==> src/rtl/psk_pkg.sv <==
// rtl/psk_pkg.sv - shared types and constellation helpers for the M-PSK phase sequencer
package psk_pkg;

    typedef enum logic {
        ST_IDLE = 1'b0,
        ST_RUN  = 1'b1
    } psk_state_t;

    function automatic int psk_m(input int bits);
        return 1 << bits;
    endfunction

    function automatic int psk_step(input int wavelength, input int bits);
        return wavelength / (1 << bits);
    endfunction

    // Inverse Gray code: each binary bit is the XOR of all Gray bits at or above it.
    function automatic logic [7:0] gray_to_bin(input logic [7:0] g);
        logic [7:0] b;
        b = g;
        for (int i = 1; i < 8; i++) begin
            b = b ^ (g >> i);
        end
        return b;
    endfunction

endpackage

==> src/rtl/psk_symbol_mapper.sv <==
// rtl/psk_symbol_mapper.sv - maps a symbol to its sine-table phase offset
module psk_symbol_mapper
    import psk_pkg::*;
#(
    parameter int BITS_PER_SYMBOL = 2,
    parameter int WAVELENGTH      = 16,
    parameter int GRAY_CODE       = 1,
    localparam int PW             = $clog2(WAVELENGTH)
) (
    input  logic [BITS_PER_SYMBOL-1:0] i_sym,
    output logic [PW-1:0]              o_offset
);

    localparam int M    = psk_m(BITS_PER_SYMBOL);
    localparam int STEP = psk_step(WAVELENGTH, BITS_PER_SYMBOL);

    logic [7:0] w_sym;
    logic [7:0] w_pos;

    assign w_sym = 8'(i_sym);
    assign w_pos = (GRAY_CODE != 0) ? gray_to_bin(w_sym) : w_sym;

    // Positions are counted down from M-1 so BPSK symbol 1 keeps offset 0.
    assign o_offset = PW'((M - 1 - int'(w_pos)) * STEP);

endmodule

==> src/rtl/mpsk_phase_sequencer.sv <==
// rtl/mpsk_phase_sequencer.sv - M-PSK symbol handshake, carrier counters and sine address output
module mpsk_phase_sequencer
    import psk_pkg::*;
#(
    parameter int BITS_PER_SYMBOL   = 2,
    parameter int WAVELENGTH        = 16,
    parameter int CYCLES_PER_SYMBOL = 1,
    parameter int GRAY_CODE         = 1,
    localparam int PW               = $clog2(WAVELENGTH)
) (
    input  logic                       clk,
    input  logic                       rst_n,
    input  logic                       enable,
    input  logic [BITS_PER_SYMBOL-1:0] sym_data,
    input  logic                       sym_valid,
    output logic                       sym_ready,
    output logic [PW-1:0]              phase,
    output logic                       phase_valid,
    output logic                       sym_start,
    output logic                       underrun
);

    localparam int CW = (CYCLES_PER_SYMBOL > 1) ? $clog2(CYCLES_PER_SYMBOL) : 1;

    psk_state_t                 r_state;
    logic [PW-1:0]              r_samp;
    logic [CW-1:0]              r_cyc;
    logic [BITS_PER_SYMBOL-1:0] r_sym;
    logic [PW-1:0]              r_phase;
    logic                       r_phase_valid;
    logic                       r_sym_start;
    logic                       r_underrun;

    logic [PW-1:0] w_offset;
    logic [PW:0]   w_sum;
    logic          w_wrap;
    logic [PW-1:0] w_phase_next;
    logic          w_samp_end;
    logic          w_last_sample;
    logic          w_accept;

    psk_symbol_mapper #(
        .BITS_PER_SYMBOL (BITS_PER_SYMBOL),
        .WAVELENGTH      (WAVELENGTH),
        .GRAY_CODE       (GRAY_CODE)
    ) u_mapper (
        .i_sym    (r_sym),
        .o_offset (w_offset)
    );

    // Compare-subtract modulo so non-power-of-two table depths work.
    assign w_sum        = {1'b0, r_samp} + {1'b0, w_offset};
    assign w_wrap       = (w_sum >= (PW+1)'(WAVELENGTH));
    assign w_phase_next = w_wrap ? PW'(w_sum - (PW+1)'(WAVELENGTH)) : PW'(w_sum);

    assign w_samp_end    = (r_samp == PW'(WAVELENGTH - 1));
    assign w_last_sample = (r_state == ST_RUN) && w_samp_end &&
                           (r_cyc == CW'(CYCLES_PER_SYMBOL - 1));
    assign sym_ready     = enable && ((r_state == ST_IDLE) || w_last_sample);
    assign w_accept      = sym_valid && sym_ready;

    always_ff @(posedge clk or negedge rst_n) begin
        if (!rst_n) begin
            r_state       <= ST_IDLE;
            r_samp        <= '0;
            r_cyc         <= '0;
            r_sym         <= '0;
            r_phase       <= '0;
            r_phase_valid <= 1'b0;
            r_sym_start   <= 1'b0;
            r_underrun    <= 1'b0;
        end else begin
            r_phase_valid <= 1'b0;
            r_sym_start   <= 1'b0;
            r_underrun    <= 1'b0;
            if (enable) begin
                if (r_state == ST_RUN) begin
                    r_phase       <= w_phase_next;
                    r_phase_valid <= 1'b1;
                    r_sym_start   <= (r_samp == '0) && (r_cyc == '0);
                    if (w_samp_end) begin
                        r_samp <= '0;
                        r_cyc  <= (r_cyc == CW'(CYCLES_PER_SYMBOL - 1)) ? '0 : r_cyc + 1'b1;
                    end else begin
                        r_samp <= r_samp + 1'b1;
                    end
                    if (w_last_sample && !w_accept) begin
                        r_state    <= ST_IDLE;
                        r_underrun <= 1'b1;
                    end
                end
                // A successor accepted on the last sample restarts the counters with no gap.
                if (w_accept) begin
                    r_sym   <= sym_data;
                    r_samp  <= '0;
                    r_cyc   <= '0;
                    r_state <= ST_RUN;
                end
            end
        end
    end

    assign phase       = r_phase;
    assign phase_valid = r_phase_valid;
    assign sym_start   = r_sym_start;
    assign underrun    = r_underrun;

endmodule
==> config.mk <==
export PLATFORM = asap7
export DESIGN_NAME = mpsk_phase_sequencer
export DESIGN_NICKNAME = d
export VERILOG_FILES = /design/src/rtl/psk_pkg.sv /design/src/rtl/psk_symbol_mapper.sv /design/src/rtl/mpsk_phase_sequencer.sv
export SDC_FILE = /design/constraint.sdc
export NUM_CORES = 1
export LEC_CHECK = 0
export ABC_CLOCK_PERIOD_IN_PS = 372
export BUFFER_PORTS_ARGS = -buffer_cell BUFx4_ASAP7_75t_R
export CORE_UTILIZATION = 50
export CORNER = BC
export DETAILED_ROUTE_END_ITERATION = 8
export GPL_ROUTABILITY_DRIVEN = 0
export PLACE_DENSITY = 0.76
export SLEW_MARGIN = 20
export SYNTH_ARGS = -nofsm -noshare
export SYNTH_HDL_FRONTEND = slang
export SYNTH_SLANG_ARGS = --single-unit
==> constraint.sdc <==
# times in ps, capacitances in fF
create_clock -name clk -period 372 [get_ports clk]
set_clock_uncertainty 20 [all_clocks]
set_input_delay 74.4 -clock clk [delete_from_list [all_inputs] [get_ports clk]]
set_output_delay 74.4 -clock clk [all_outputs]
set_load 1 [all_outputs]
Word level (Yosys, flattened, before mapping)
Cells that the tools add are included.

storage, ports and cells
  bits in registers = 15
  logic and storage cells = 51
  bits of input ports = 6
  output and inout bits = 8

operators by class
  eq/ne operators = 1
  multiplexer cells = 18
  reduce and logical (&&, ||, !) cells = 15
  bitwise gates (word level) = 3
  $add $sub $neg = 5
  order comparisons = 1

operator list
  operator                                                  count
  two-way mux 4 bit                                         4
  two-way mux 1 bit                                         14
  logical AND 1 bit                                         6
  AND reduction 2 bit                                       3
  adder 4 x 4 -> 5 bit                                      1
  greater-or-equal comparator 5 bit, second input constant  1
  adder 4 x 1 -> 4 bit, second input constant               1
  equality test 4 bit, second input constant                1
  zero test 4 bit                                           1
  nonzero test 2 bit                                        2
  subtractor 4 x 1 -> 4 bit, second input constant          1
  AND reduction 3 bit                                       1
  inverter 1 bit                                            2
  subtractor 2 bit, first input constant                    1
  XOR 2 x 1 -> 2 bit                                        1
  adder 1 bit, second input constant                        1
  zero test 1 bit                                           1
  logical OR 1 bit                                          1

Longest topological paths before layout
Gate-level depths: netlist of run 1.

  depth in word-level cells = 11
  gate-level depth with buffers = 4
  gate-level depth less buffers = 4

Modules after synthesis
A second synthesis of run 1 with hierarchy kept.

unflattened totals
  cell total of the unflattened synthesis = 84
  area total of the unflattened synthesis = 12.043 µm²

modules (own cells, without submodules)
  module                seq. area each (µm²)  area each (µm²)  times used  cells an instance
  mpsk_phase_sequencer  5.307                 11.635           1           79
  psk_symbol_mapper     0.000                 0.408            1           5

Worst setup path after synthesis of run 1
Ideal clock, no wire load.

  kind = flip-flop to output port
  start = reg r_samp[0]
  end = out sym_ready
  setup slack = 157.8 ps
  data required time = 277.6 ps
  data arrival time = 119.8 ps
  buffers on the path = 0
  stages on the path, launching flop included = 4
  cell sequence = DFFASRHQNx1 OR4x1 NAND2x1 AND2x2

on the way
  cells in the longest elaborated chain, start to end = 5

RTL lines
  item                            line                        text
  start: declaration              mpsk_phase_sequencer.sv:26  logic [PW-1:0] r_samp;
  start signal: assignment        mpsk_phase_sequencer.sv:85  r_samp <= r_samp + 1'b1;
  equality test 4 bit             mpsk_phase_sequencer.sv:56  assign w_samp_end = (r_samp == PW'(WAVELENGTH - 1));
  logical AND 1 bit (2 in a row)  mpsk_phase_sequencer.sv:57  assign w_last_sample = (r_state == ST_RUN) && w_samp_end &&
  logical OR 1 bit                mpsk_phase_sequencer.sv:59  assign sym_ready = enable && ((r_state == ST_IDLE) || w_last_sample);
  logical AND 1 bit               mpsk_phase_sequencer.sv:59
  end: declaration                mpsk_phase_sequencer.sv:16  output logic sym_ready,

No other way between the ends.

Worst setup path after layout of run 1
  start = reg r_state
  end = out sym_ready

on the way
  cells in the longest elaborated chain, start to end = 4
  elaborated cells between the ends (all ways) = 5
  classes of those cells = bitwise: 1; reduce/logical: 4

RTL lines
  item                            line                        text
  start: declaration              mpsk_phase_sequencer.sv:25  psk_state_t r_state;
  start signal: assignment        mpsk_phase_sequencer.sv:64  r_state <= ST_IDLE;
  start signal: assignment        mpsk_phase_sequencer.sv:88  r_state <= ST_IDLE;
  start signal: assignment        mpsk_phase_sequencer.sv:97  r_state <= ST_RUN;
  logical AND 1 bit (2 in a row)  mpsk_phase_sequencer.sv:57
  logical OR 1 bit *              mpsk_phase_sequencer.sv:59
  logical AND 1 bit *             mpsk_phase_sequencer.sv:59

Every way passes the cells marked *; elsewhere a longest branch is shown, timed or not.

==> results summary, run 1 <==
The setup slack of the worst register-to-register path came out at 182 ps. The maximum fanout count along the critical path came out at 12. The wire length per cell after detailed routing came out at 1.27 um. The relative slew slack came out at 0.778. The kind of cell adding the most delay to the critical path is flip-flops. The count of distinct cell types in the synthesized netlist came out at 29.

Data arrives at the worst endpoint at 185 ps. The top cell types in the final layout, fill and taps aside, are INVx1 (17), DFFASRHQNx1 (14), TIEHIx1 (14). The final-report hold violation count is 0.

The per-instance average area after synthesis came out at 0.144 um^2. The endpoint of the most critical register-to-register path is sym_start. The number of nets in the layout is 110. Of the total power, the share spent switching nets is 0.365. Measured along the x axis, the die boundary spans 6.67 um. The number of max-cap violations is 0. The antenna violation net count after detailed routing came out at 0. The total design power came out at 0.281 mW. The count of warnings emitted by yosys came out at 1. For hold timing, the worst endpoint is phase[0]. Once placement completed, the tool counted placed cells totaling 133.

After synthesis, the cell types taking the most area are DFFASRHQNx1 (49%), INVx1 (6.8%), AND3x1 (4.8%). The maximum number of buffers from clock root to sink is 2. The finished layout cell area is 13.7 um^2. The fraction of post-synthesis cell area in the top cell type by area came out at 0.486.

The floorplan has 17 rows. The internal power contribution came out at 0.178 mW. The number of endpoints failing setup at the final stage is 0. After detailed routing, the number of remaining DRC violations is 0. Detailed placement finished with a half-perimeter wire length of 136 um. Using the TritonRoute via totals, the vias-per-cell ratio works out to 5.65.

The clock network power share came out at 0.101. The static power due to leakage came out at 6.24 nW. The routed layout has 768 vias. The launch instance of the worst min-delay path is phase[0].

On the worst path, the slowest cell contributes a delay of 56 ps. The first-pass GRT wire length came out at 300 um. The cell area after synthesis is 10.9 um^2.

TritonCTS built the clock tree. The critical path is of the reg2out type. The final antenna diode count came out at 0. The kind of path behind the tightest hold check is reg2reg. The number of levels the H-tree was split into is 1. After clock tree synthesis, the flow added hold-fix buffers numbering 0. The y dimension of the die came out at 6.67 um.

The period utilization came out at 0.752. The worst-case IR drop observed on VDD is 5.77 mV. The power spent charging and discharging nets came out at 0.102 mW.

The post-route setup TNS came out at 0 ps. The post-synthesis register bit count came out at 14. Walking the worst path, the cells encountered are INVx1 > NAND2x1 > AND2x2 > BUFx4. The critical-path cell with the highest stage delay is DFFASRHQNx1. The overall routed net length came out at 173 um. The total core area came out at 21.3 um^2. The power density normalized to cell area came out at 20,500 nW/um^2. The proportion of synthesized chip area in sequential cells came out at 0.486. Along the worst hold path, the cell count comes to 1. The TritonCTS buffer count is 3. For this design, the sink count on the clock tree is 14. The top-level I/O count came out at 14. The clock latency on the worst-skew pair came out at 31 ps. The number of cell instances on the worst register-to-register path is 3. The relative contribution of sequential cells to total power is 0.417. The detailed router finished its first iteration with 19 violations. Relative to the synthesized area, the layout overhead comes to 25.4%. The required time of the critical path is 278 ps. The worst setup path is captured at an output pin. The initial cell density of the core came out at 0.512. STA classifies the critical path startpoint as a register.

The tightest hold margin came out at 20.4 ps. The die covers 44.5 um^2. The library cell used most frequently in the layout, excluding fill and tap cells, is INVx1.

The total setup buffers inserted after CTS came out at 0. The startpoint identified for the worst register-to-register timing path is r_state. The via count of the first global-routing pass came out at 714.

The number of pins exceeding their max-slew limit in the final report is 0. Gates resized during post-CTS repair numbered 0. The clock-pin transition on the worst setup and hold timing paths is 18 ps. The combined global-route utilization of all metal layers came out at 0.0537. The run finished with clean final reports. The synthesized design spends more area on one cell type than any other, namely DFFASRHQNx1. The maximum achievable frequency is 3.58 GHz. The sum of buffers and inverters on the critical path is 2. In the final layout, the share of cells above drive strength 1 is 0.275. The placed standard-cell area is 13.5 um^2. Setup repair after global routing left no endpoint under its margin. The share of total power dissipated in combinational logic is 0.482.

The clock root buffer is BUFx2. The number of instances in the synthesized netlist came out at 76. The number of detailed-route iterations in the first pass is 2.

For the pin with the worst max-slew slack, the measured transition is 71.2 ps. In this run the tool buffered the top-level ports with 13 buffer cells. Entering global routing, the biggest net connects 16 pins. The total overflow left after global routing is 0.

The number of non-filler instances in the completed layout came out at 136. The routed design could run at a clock period as short as 280 ps.
-- per-stage QoR --
| step | util | worst slack, ps |
|---|---|---|
| 3_5_place_dp | 0.632 | 130 |
| 4_1_cts | 0.642 | 93.6 |
| 5_1_grt | 0.642 | 83.9 |
| 2_1_floorplan | - | 158 |
| 3_3_place_gp | 0.632 | 132 |
| 6_report | 0.642 | 92.3 |
-- registers in the layout, indices dropped and copies added (netlist names) --
signal	flops
r_state	1
phase_valid	1
sym_start	1
phase	4
r_sym	2
underrun	1
r_samp	4
-- power groups by stage --
stage          Clock, mW  Combinational (mW)  Sequential, mW
4_1_cts           0.0283               0.136           0.117
3_5_place_dp           0               0.136           0.119
6_report          0.0283               0.135           0.117
2_1_floorplan          0               0.117           0.111
3_3_place_gp           0               0.134           0.118
5_1_grt           0.0297               0.142           0.119
-- layer usage --
metal  GRT usage  up-vias  wire [um]
M7             0        -          0
M6             0        0          0
M5        0.0209        0          8
M4        0.0224       12         18
M3         0.112       55         86
M2         0.108      408         59
M1             -      293          -
-- cell type report --
cell class                      count  area, um^2
Inverter                           17       0.744
Tap cell                           34       0.991
Timing Repair Buffer               13        1.33
Sequential cell                    14        5.31
Tie cell                           14       0.612
Multi-Input combinational cell     41        4.49
Fill cell                         121        7.63
Clock buffer                        3       0.219
-- cells by family after synthesis --
group                  share of synthesized area
AND/OR/NAND/NOR                            0.211
buffers and inverters                     0.0988
AO/OA/AOI/OAI                              0.171
flip-flops                                 0.486
XOR/XNOR                                  0.0294
other                                    0.00401
-- Yosys cell counts (all sizes together) --
library cell and instances:
AND3 6, OR2 1, XNOR2 1, AO21 4, AO31 1, TIEHI 1, XOR2 1, AOI221 1
AND5 2, AND4 1, OR3 2, BUF 3, DFFASRHQN 14, OA21 3, NAND2 5, AOI21 1
AND2 1, OAI21 1, AO22 2, OR5 1, OR4 3, OA211 1, INV 17, NOR2 2
AO221 1
-- worst max path at each step --
stage	start	end	slack, ps	cells after the start
CTS	r_state	sym_ready	94	4
global route	r_state	sym_ready	84	4
floorplan	r_samp[0]	sym_ready	158	3
detailed placement	r_state	sym_ready	130	4
global placement	r_state	sym_ready	132	4
finish	r_state	sym_ready	92	4
Note: power is estimated with default switching activity, not from simulation.
==> run 2, diff against run 1 <==
--- a/config.mk
+++ b/config.mk
@@ -5,7 +5,7 @@
 export SDC_FILE = /design/constraint.sdc
 export NUM_CORES = 1
 export LEC_CHECK = 0
-export ABC_CLOCK_PERIOD_IN_PS = 372
+export ABC_CLOCK_PERIOD_IN_PS = 280
 export BUFFER_PORTS_ARGS = -buffer_cell BUFx4_ASAP7_75t_R
 export CORE_UTILIZATION = 50
 export CORNER = BC
==> constraint.sdc (replaced) <==
# times in ps, capacitances in fF
create_clock -name clk -period 280 [get_ports clk]
set_clock_uncertainty 20 [all_clocks]
set_input_delay 56 -clock clk [delete_from_list [all_inputs] [get_ports clk]]
set_output_delay 56 -clock clk [all_outputs]
set_load 1 [all_outputs]
==> results summary, run 2 (synthesis results as in run 1) <==
The setup slack of the worst register-to-register path came out at 95 ps (was 182 ps). The endpoint of the most critical register-to-register path is sym_start (unchanged). The maximum vdd ir drop came out at 10.7 mV (was 5.77 mV). The wire length per cell after detailed routing came out at 1.19 um (was 1.27 um). The post-route setup TNS is 0 ps (unchanged). The number of cell instances on the worst register-to-register path came out at 4 (was 3). The data arrival time of the critical path was 182 ps (was 185 ps). The relative slew slack came to 0.848 (was 0.778).

The sum of net half-perimeters after detailed placement is 128 um (was 136 um). The kind of path behind the tightest hold check is in2async (was reg2reg). The maximum number of buffers from clock root to sink came to 2 (unchanged).

The initial detailed-routing violation count is 15 (was 19). The y dimension of the die is 6.67 um (unchanged). The placed standard-cell area was 13.6 um^2 (was 13.5 um^2). The most common library cell in the layout ignoring fill and taps is INVx1 (unchanged).

The pin count of the biggest net entering global routing is 16 (unchanged). The launch point of the critical path is r_samp[2] (was r_state). The period utilization is 0.922. The required time of the critical path is 204 ps (was 278 ps). The type of origin of the critical path is a register (unchanged).

The antenna violation net count after detailed routing is 0 (unchanged). The tightest hold margin came out at 3.97 ps (was 20.4 ps). The finished layout cell area came out at 14.0 um^2 (was 13.7 um^2).

The critical path endpoint category is an output pin (unchanged). The top-level I/O count came out at 14 (unchanged). The number of vias in the routed layout is 763 (was 768). The final-report hold violation count is 0 (unchanged). The port buffer count came out at 13 (unchanged). The area of the die came out at 44.5 um^2 (unchanged). The overall routed net length came out at 164 um (was 173 um).

The number of nets in the layout is 111 (was 110). The last element of the critical path is sym_ready (unchanged). The horizontal extent of the die came out at 6.67 um (unchanged). For this run, the top clock speed supported by timing is 3.87 GHz.

The final antenna diode count is 0 (unchanged). The via density per instance is 5.53 (was 5.65). The worst flop-to-flop path startpoint is r_state (unchanged). The fraction of layout cells with a size suffix above 1 came out at 0.288 (was 0.275). The number of max-cap violations came to 0 (unchanged).

The number of gates resized after CTS is 0 (unchanged). The initial cell density of the core is 0.512 (unchanged). The clock period could shrink to 258 ps. Unrepaired setup endpoints after global routing: false (unchanged). The number of endpoints failing setup at the final stage is 0 (unchanged). The clock latency on the worst-skew pair is 31 ps (about the same). The TritonCTS buffer count is 3 (unchanged).

The clock-pin transition on the worst setup and hold timing paths is 19 ps (was 18 ps). The global route total overflow is 0 (unchanged). The total core area is 21.3 um^2 (unchanged). The TritonCTS clock tree was built (unchanged). Most frequent cells in the layout: INVx1 (17), DFFASRHQNx1 (14), TIEHIx1 (14) (unchanged). The via count of the first global-routing pass is 733 (was 714). The total setup buffers inserted after CTS is 0 (unchanged). The post-cts hold buffer count came out at 0 (unchanged). The combined global-route utilization of all metal layers came out at 0.0540 (was 0.0537). The core utilization of the finished layout is 0.655 (was 0.642).

The power density normalized to cell area is 28,000 nW/um^2 (was 20,500 nW/um^2). The first-pass GRT wire length is 307 um (was 300 um). The number of levels the H-tree was split into is 1 (unchanged). The number of sinks handled by clock tree synthesis is 14 (unchanged).

Outcome: finished clean (unchanged). The row count is 17 (unchanged). The number of detailed-route iterations in the first pass is 2 (unchanged). The slew at the pin closest to its max-slew limit is 48.7 ps (was 71.2 ps). The layout overhead on the synthesized area is 27.8% (was 25.4%). The post-detailed-route DRC marker count came to 0 (unchanged).

The clock root buffer is BUFx2 (unchanged). The start-to-end type of the worst setup path was reg2out (unchanged). The static power due to leakage came to 6.52 nW (was 6.24 nW). The maximum fanout count along the critical path is 8 (was 12). The number of pins exceeding their max-slew limit in the final report was 0 (unchanged).
-- run 2: cell count changes in the layout (fill, tap and decap cells not counted), sizes merged --
cell | previous run | this run
BUF | 16 | 18
-- run 2: power breakdown --
part	total, mW	internal [mW]	switching, mW
combinational	0.182	0.107	0.0749
clock	0.0544	0.0304	0.0240
sequential	0.155	0.118	0.0374
total	0.391	0.255	0.136
-- run 2: critical path, stage by stage (launching register included) --
cell and delay (ps):
DFFASRHQNx1 62, OR4x1 40, NAND2x1 15, AND2x2 17, BUFx4 17
-- run 2: area by class of cell --
type | count | area (um^2)
timing repair buffer | 14 | 1.41
tie | 14 | 0.612
multi-input combinational | 41 | 4.49
fill | 129 | 7.36
clock buffer | 4 | 0.394
tap | 34 | 0.991
inverter | 17 | 0.744
sequential | 14 | 5.31
-- run 2: metrics by stage --
| step | cells | total power [mW] | setup WS (ps) |
|---|---|---|---|
| 2_1_floorplan | 89 | 0.304 | 84.2 |
| 3_3_place_gp | 134 | 0.337 | 60.3 |
| 3_5_place_dp | 134 | 0.339 | 58.8 |
| 4_1_cts | 138 | 0.392 | 22.5 |
| 5_1_grt | 138 | 0.406 | 16.5 |
| 6_report | 138 | 0.391 | 21.7 |
-- run 2: metal layers --
layer,vias to the layer above,wire length (um),global-route usage,part of all wire
M1,296,-,-,-
M2,396,54,0.116,0.33
M3,55,83,0.102,0.51
M4,16,18,0.0233,0.11
M5,0,7,0.0269,0.043
M6,0,0,0,0
M7,-,0,0,0
-- run 2: worst min path at each step --
stage	end	slack, ps
2_1_floorplan	phase[0]	18
3_3_place_gp	phase[0]	19
3_5_place_dp	phase[0]	20
4_1_cts	underrun	4
5_1_grt	r_samp[1]	3
6_report	underrun	4
==> run 3, diff against run 2 <==
--- a/config.mk
+++ b/config.mk
@@ -7,6 +7,7 @@
 export LEC_CHECK = 0
 export ABC_CLOCK_PERIOD_IN_PS = 280
 export BUFFER_PORTS_ARGS = -buffer_cell BUFx4_ASAP7_75t_R
+export CORE_MARGIN = 0.75
 export CORE_UTILIZATION = 50
 export CORNER = BC
 export DETAILED_ROUTE_END_ITERATION = 8
==> results summary, run 3 (synthesis results as in run 1) <==
The M3 layer wire length in the routed design was 90 um (was 83 um). The horizontal extent of the die is 6.17 um (was 6.67 um). The post-route setup TNS came out at 0 ps (unchanged). The number of non-filler instances in the completed layout is 137 (was 138). The area of the die came out at 38.1 um^2 (was 44.5 um^2).

The number of gates resized after CTS is 0 (unchanged). The start-to-end type of the worst setup path was reg2out (unchanged). Outcome: finished clean (unchanged). The pin count of the biggest net entering global routing came out at 16 (unchanged).

The most common library cell in the layout ignoring fill and taps is INVx1 (unchanged). The sum of net half-perimeters after detailed placement is 132 um (was 128 um). The clock root buffer is BUFx2 (unchanged). The number of placed cells counting well taps came out at 134 (unchanged). The global route total overflow came out at 0 (unchanged). The maximum achievable frequency came to 3.87 GHz (about the same). The via density per instance is 5.47 (was 5.53). The fraction of layout cells with a size suffix above 1 came out at 0.282 (was 0.288). The tightest hold margin is 4.70 ps (was 3.97 ps). The kind of path behind the tightest hold check was in2async (unchanged). The layout overhead on the synthesized area is 26.2% (was 27.8%).

The number of endpoints failing setup at the final stage came out at 0 (unchanged). The slew at the pin closest to its max-slew limit came to 48.4 ps (was 48.7 ps). The type of origin of the critical path is a register (unchanged). Unrepaired setup endpoints after global routing: false (unchanged). The y dimension of the die was 6.17 um (was 6.67 um).

The total core area was 21.3 um^2 (unchanged). The number of sinks handled by clock tree synthesis came out at 14 (unchanged). The length of routed M4 wiring is 17 um (was 18 um). The total setup buffers inserted after CTS is 0 (unchanged). The minimum clock period after layout came out at 258 ps (about the same). The maximum number of buffers from clock root to sink came out at 2 (unchanged).

The required time of the critical path came out at 204 ps (about the same). The number of vias in the routed layout came to 750 (was 763). The number of nets in the layout is 111 (unchanged). The initial detailed-routing violation count came to 1 (was 15). The static power due to leakage is 6.37 nW (was 6.52 nW).

The maximum fanout count along the critical path is 8 (unchanged). The critical path endpoint category was an output pin (unchanged). The final antenna diode count came to 0 (unchanged). The power density normalized to cell area was 27,200 nW/um^2 (was 28,000 nW/um^2).

The post-detailed-route DRC marker count is 0 (unchanged). The critical-path cell with the highest stage delay is DFFASRHQNx1 (unchanged). The setup slack of the worst register-to-register path came out at 96 ps (was 95 ps).

Critical-path cell list: OR4x1 > NAND2x1 > AND2x2 > BUFx4 (unchanged). The number of pins exceeding their max-slew limit in the final report came out at 0 (unchanged). The data arrival time of the critical path is 182 ps (about the same).

The clock latency on the worst-skew pair is 30 ps (was 31 ps). The post-cts hold buffer count is 0 (unchanged). The number of max-cap violations was 0 (unchanged).

The number of cell instances on the worst register-to-register path came out at 4 (unchanged). The port buffer count is 13 (unchanged). Most frequent cells in the layout: INVx1 (17), DFFASRHQNx1 (14), TIEHIx1 (14) (unchanged).

The number of levels the H-tree was split into is 1 (unchanged). The via count of the first global-routing pass is 727 (was 733). The wire length per cell after detailed routing is 1.23 um (was 1.19 um). The number of inserted filler cells in the final layout is 121 (was 129). The final-report hold violation count came out at 0 (unchanged). The worst flop-to-flop path startpoint is r_state (unchanged). The post-placement worst setup slack came out at 57.8 ps (was 58.8 ps). The TritonCTS buffer count came out at 3 (unchanged). The row count came out at 17 (unchanged). The endpoint of the most critical register-to-register path is sym_start (unchanged). The combined global-route utilization of all metal layers came out at 0.0656 (was 0.0540).

The period utilization came to 0.922 (about the same). The relative slew slack is 0.849 (was 0.848). The initial cell density of the core came to 0.512 (unchanged).

The M2 wire length came to 53 um (was 54 um). The TritonCTS clock tree is built (unchanged). The number of detailed-route iterations in the first pass came out at 2 (unchanged). The slack of the critical path came out at 21.9 ps (was 21.7 ps). The largest stage delay on the critical path is 62 ps (about the same). The core utilization of the finished layout is 0.646 (was 0.655). The clock-pin transition on the worst setup and hold timing paths was 17 ps (was 19 ps). The maximum vdd ir drop is 9.29 mV (was 10.7 mV). The overall routed net length is 169 um (was 164 um). The first-pass GRT wire length is 292 um (was 307 um). The antenna violation net count after detailed routing is 0 (unchanged). The top-level I/O count came out at 14 (unchanged).

The highest routing layer actually used is M5 (unchanged).
-- run 3: cell type report --
class                   instances  area (um^2)  area share
well taps                      34        0.991      0.0720
flip-flops and latches         14         5.31       0.385
inverters                      17        0.744      0.0540
multi-input cells              41         4.49       0.326
clock buffers                   3        0.219      0.0159
tie cells                      14        0.612      0.0444
repair buffers                 14         1.41       0.103
-- run 3: how the worst max path moves through the flow --
stage          slack, ps        end      start
2_1_floorplan         84  sym_ready  r_samp[0]
3_3_place_gp          60  sym_ready  r_samp[2]
3_5_place_dp          58  sym_ready  r_samp[2]
4_1_cts               22  sym_ready  r_samp[2]
5_1_grt               15  sym_ready  r_samp[2]
6_report              22  sym_ready  r_samp[2]
-- run 3: stage by stage --
step | instance area [um^2] | power (mW)
6_report | 13.8 | 0.375
3_5_place_dp | 13.6 | 0.340
2_1_floorplan | 11.5 | 0.304
5_1_grt | 13.8 | 0.390
3_3_place_gp | 13.6 | 0.337
4_1_cts | 13.8 | 0.376
-- run 3: power breakdown --
group	internal (mW)	leakage [nW]	switching, mW
clock	0.0145	0.130	0.0223
sequential	0.118	1.64	0.0377
combinational	0.107	4.59	0.0754
-- run 3: layer usage --
layer,vias to the layer above,track usage
M1,295,-
M5,0,0.0319
M3,48,0.138
M2,393,0.128
M7,-,0
M4,14,0.0236
M6,0,0
-- run 3: critical path, delay by kind of cell (launching register included) --
kind | cells | cell delay (ps)
AND/OR/NAND/NOR | 3 | 72
buffers and inverters | 1 | 17
flip-flops | 1 | 62
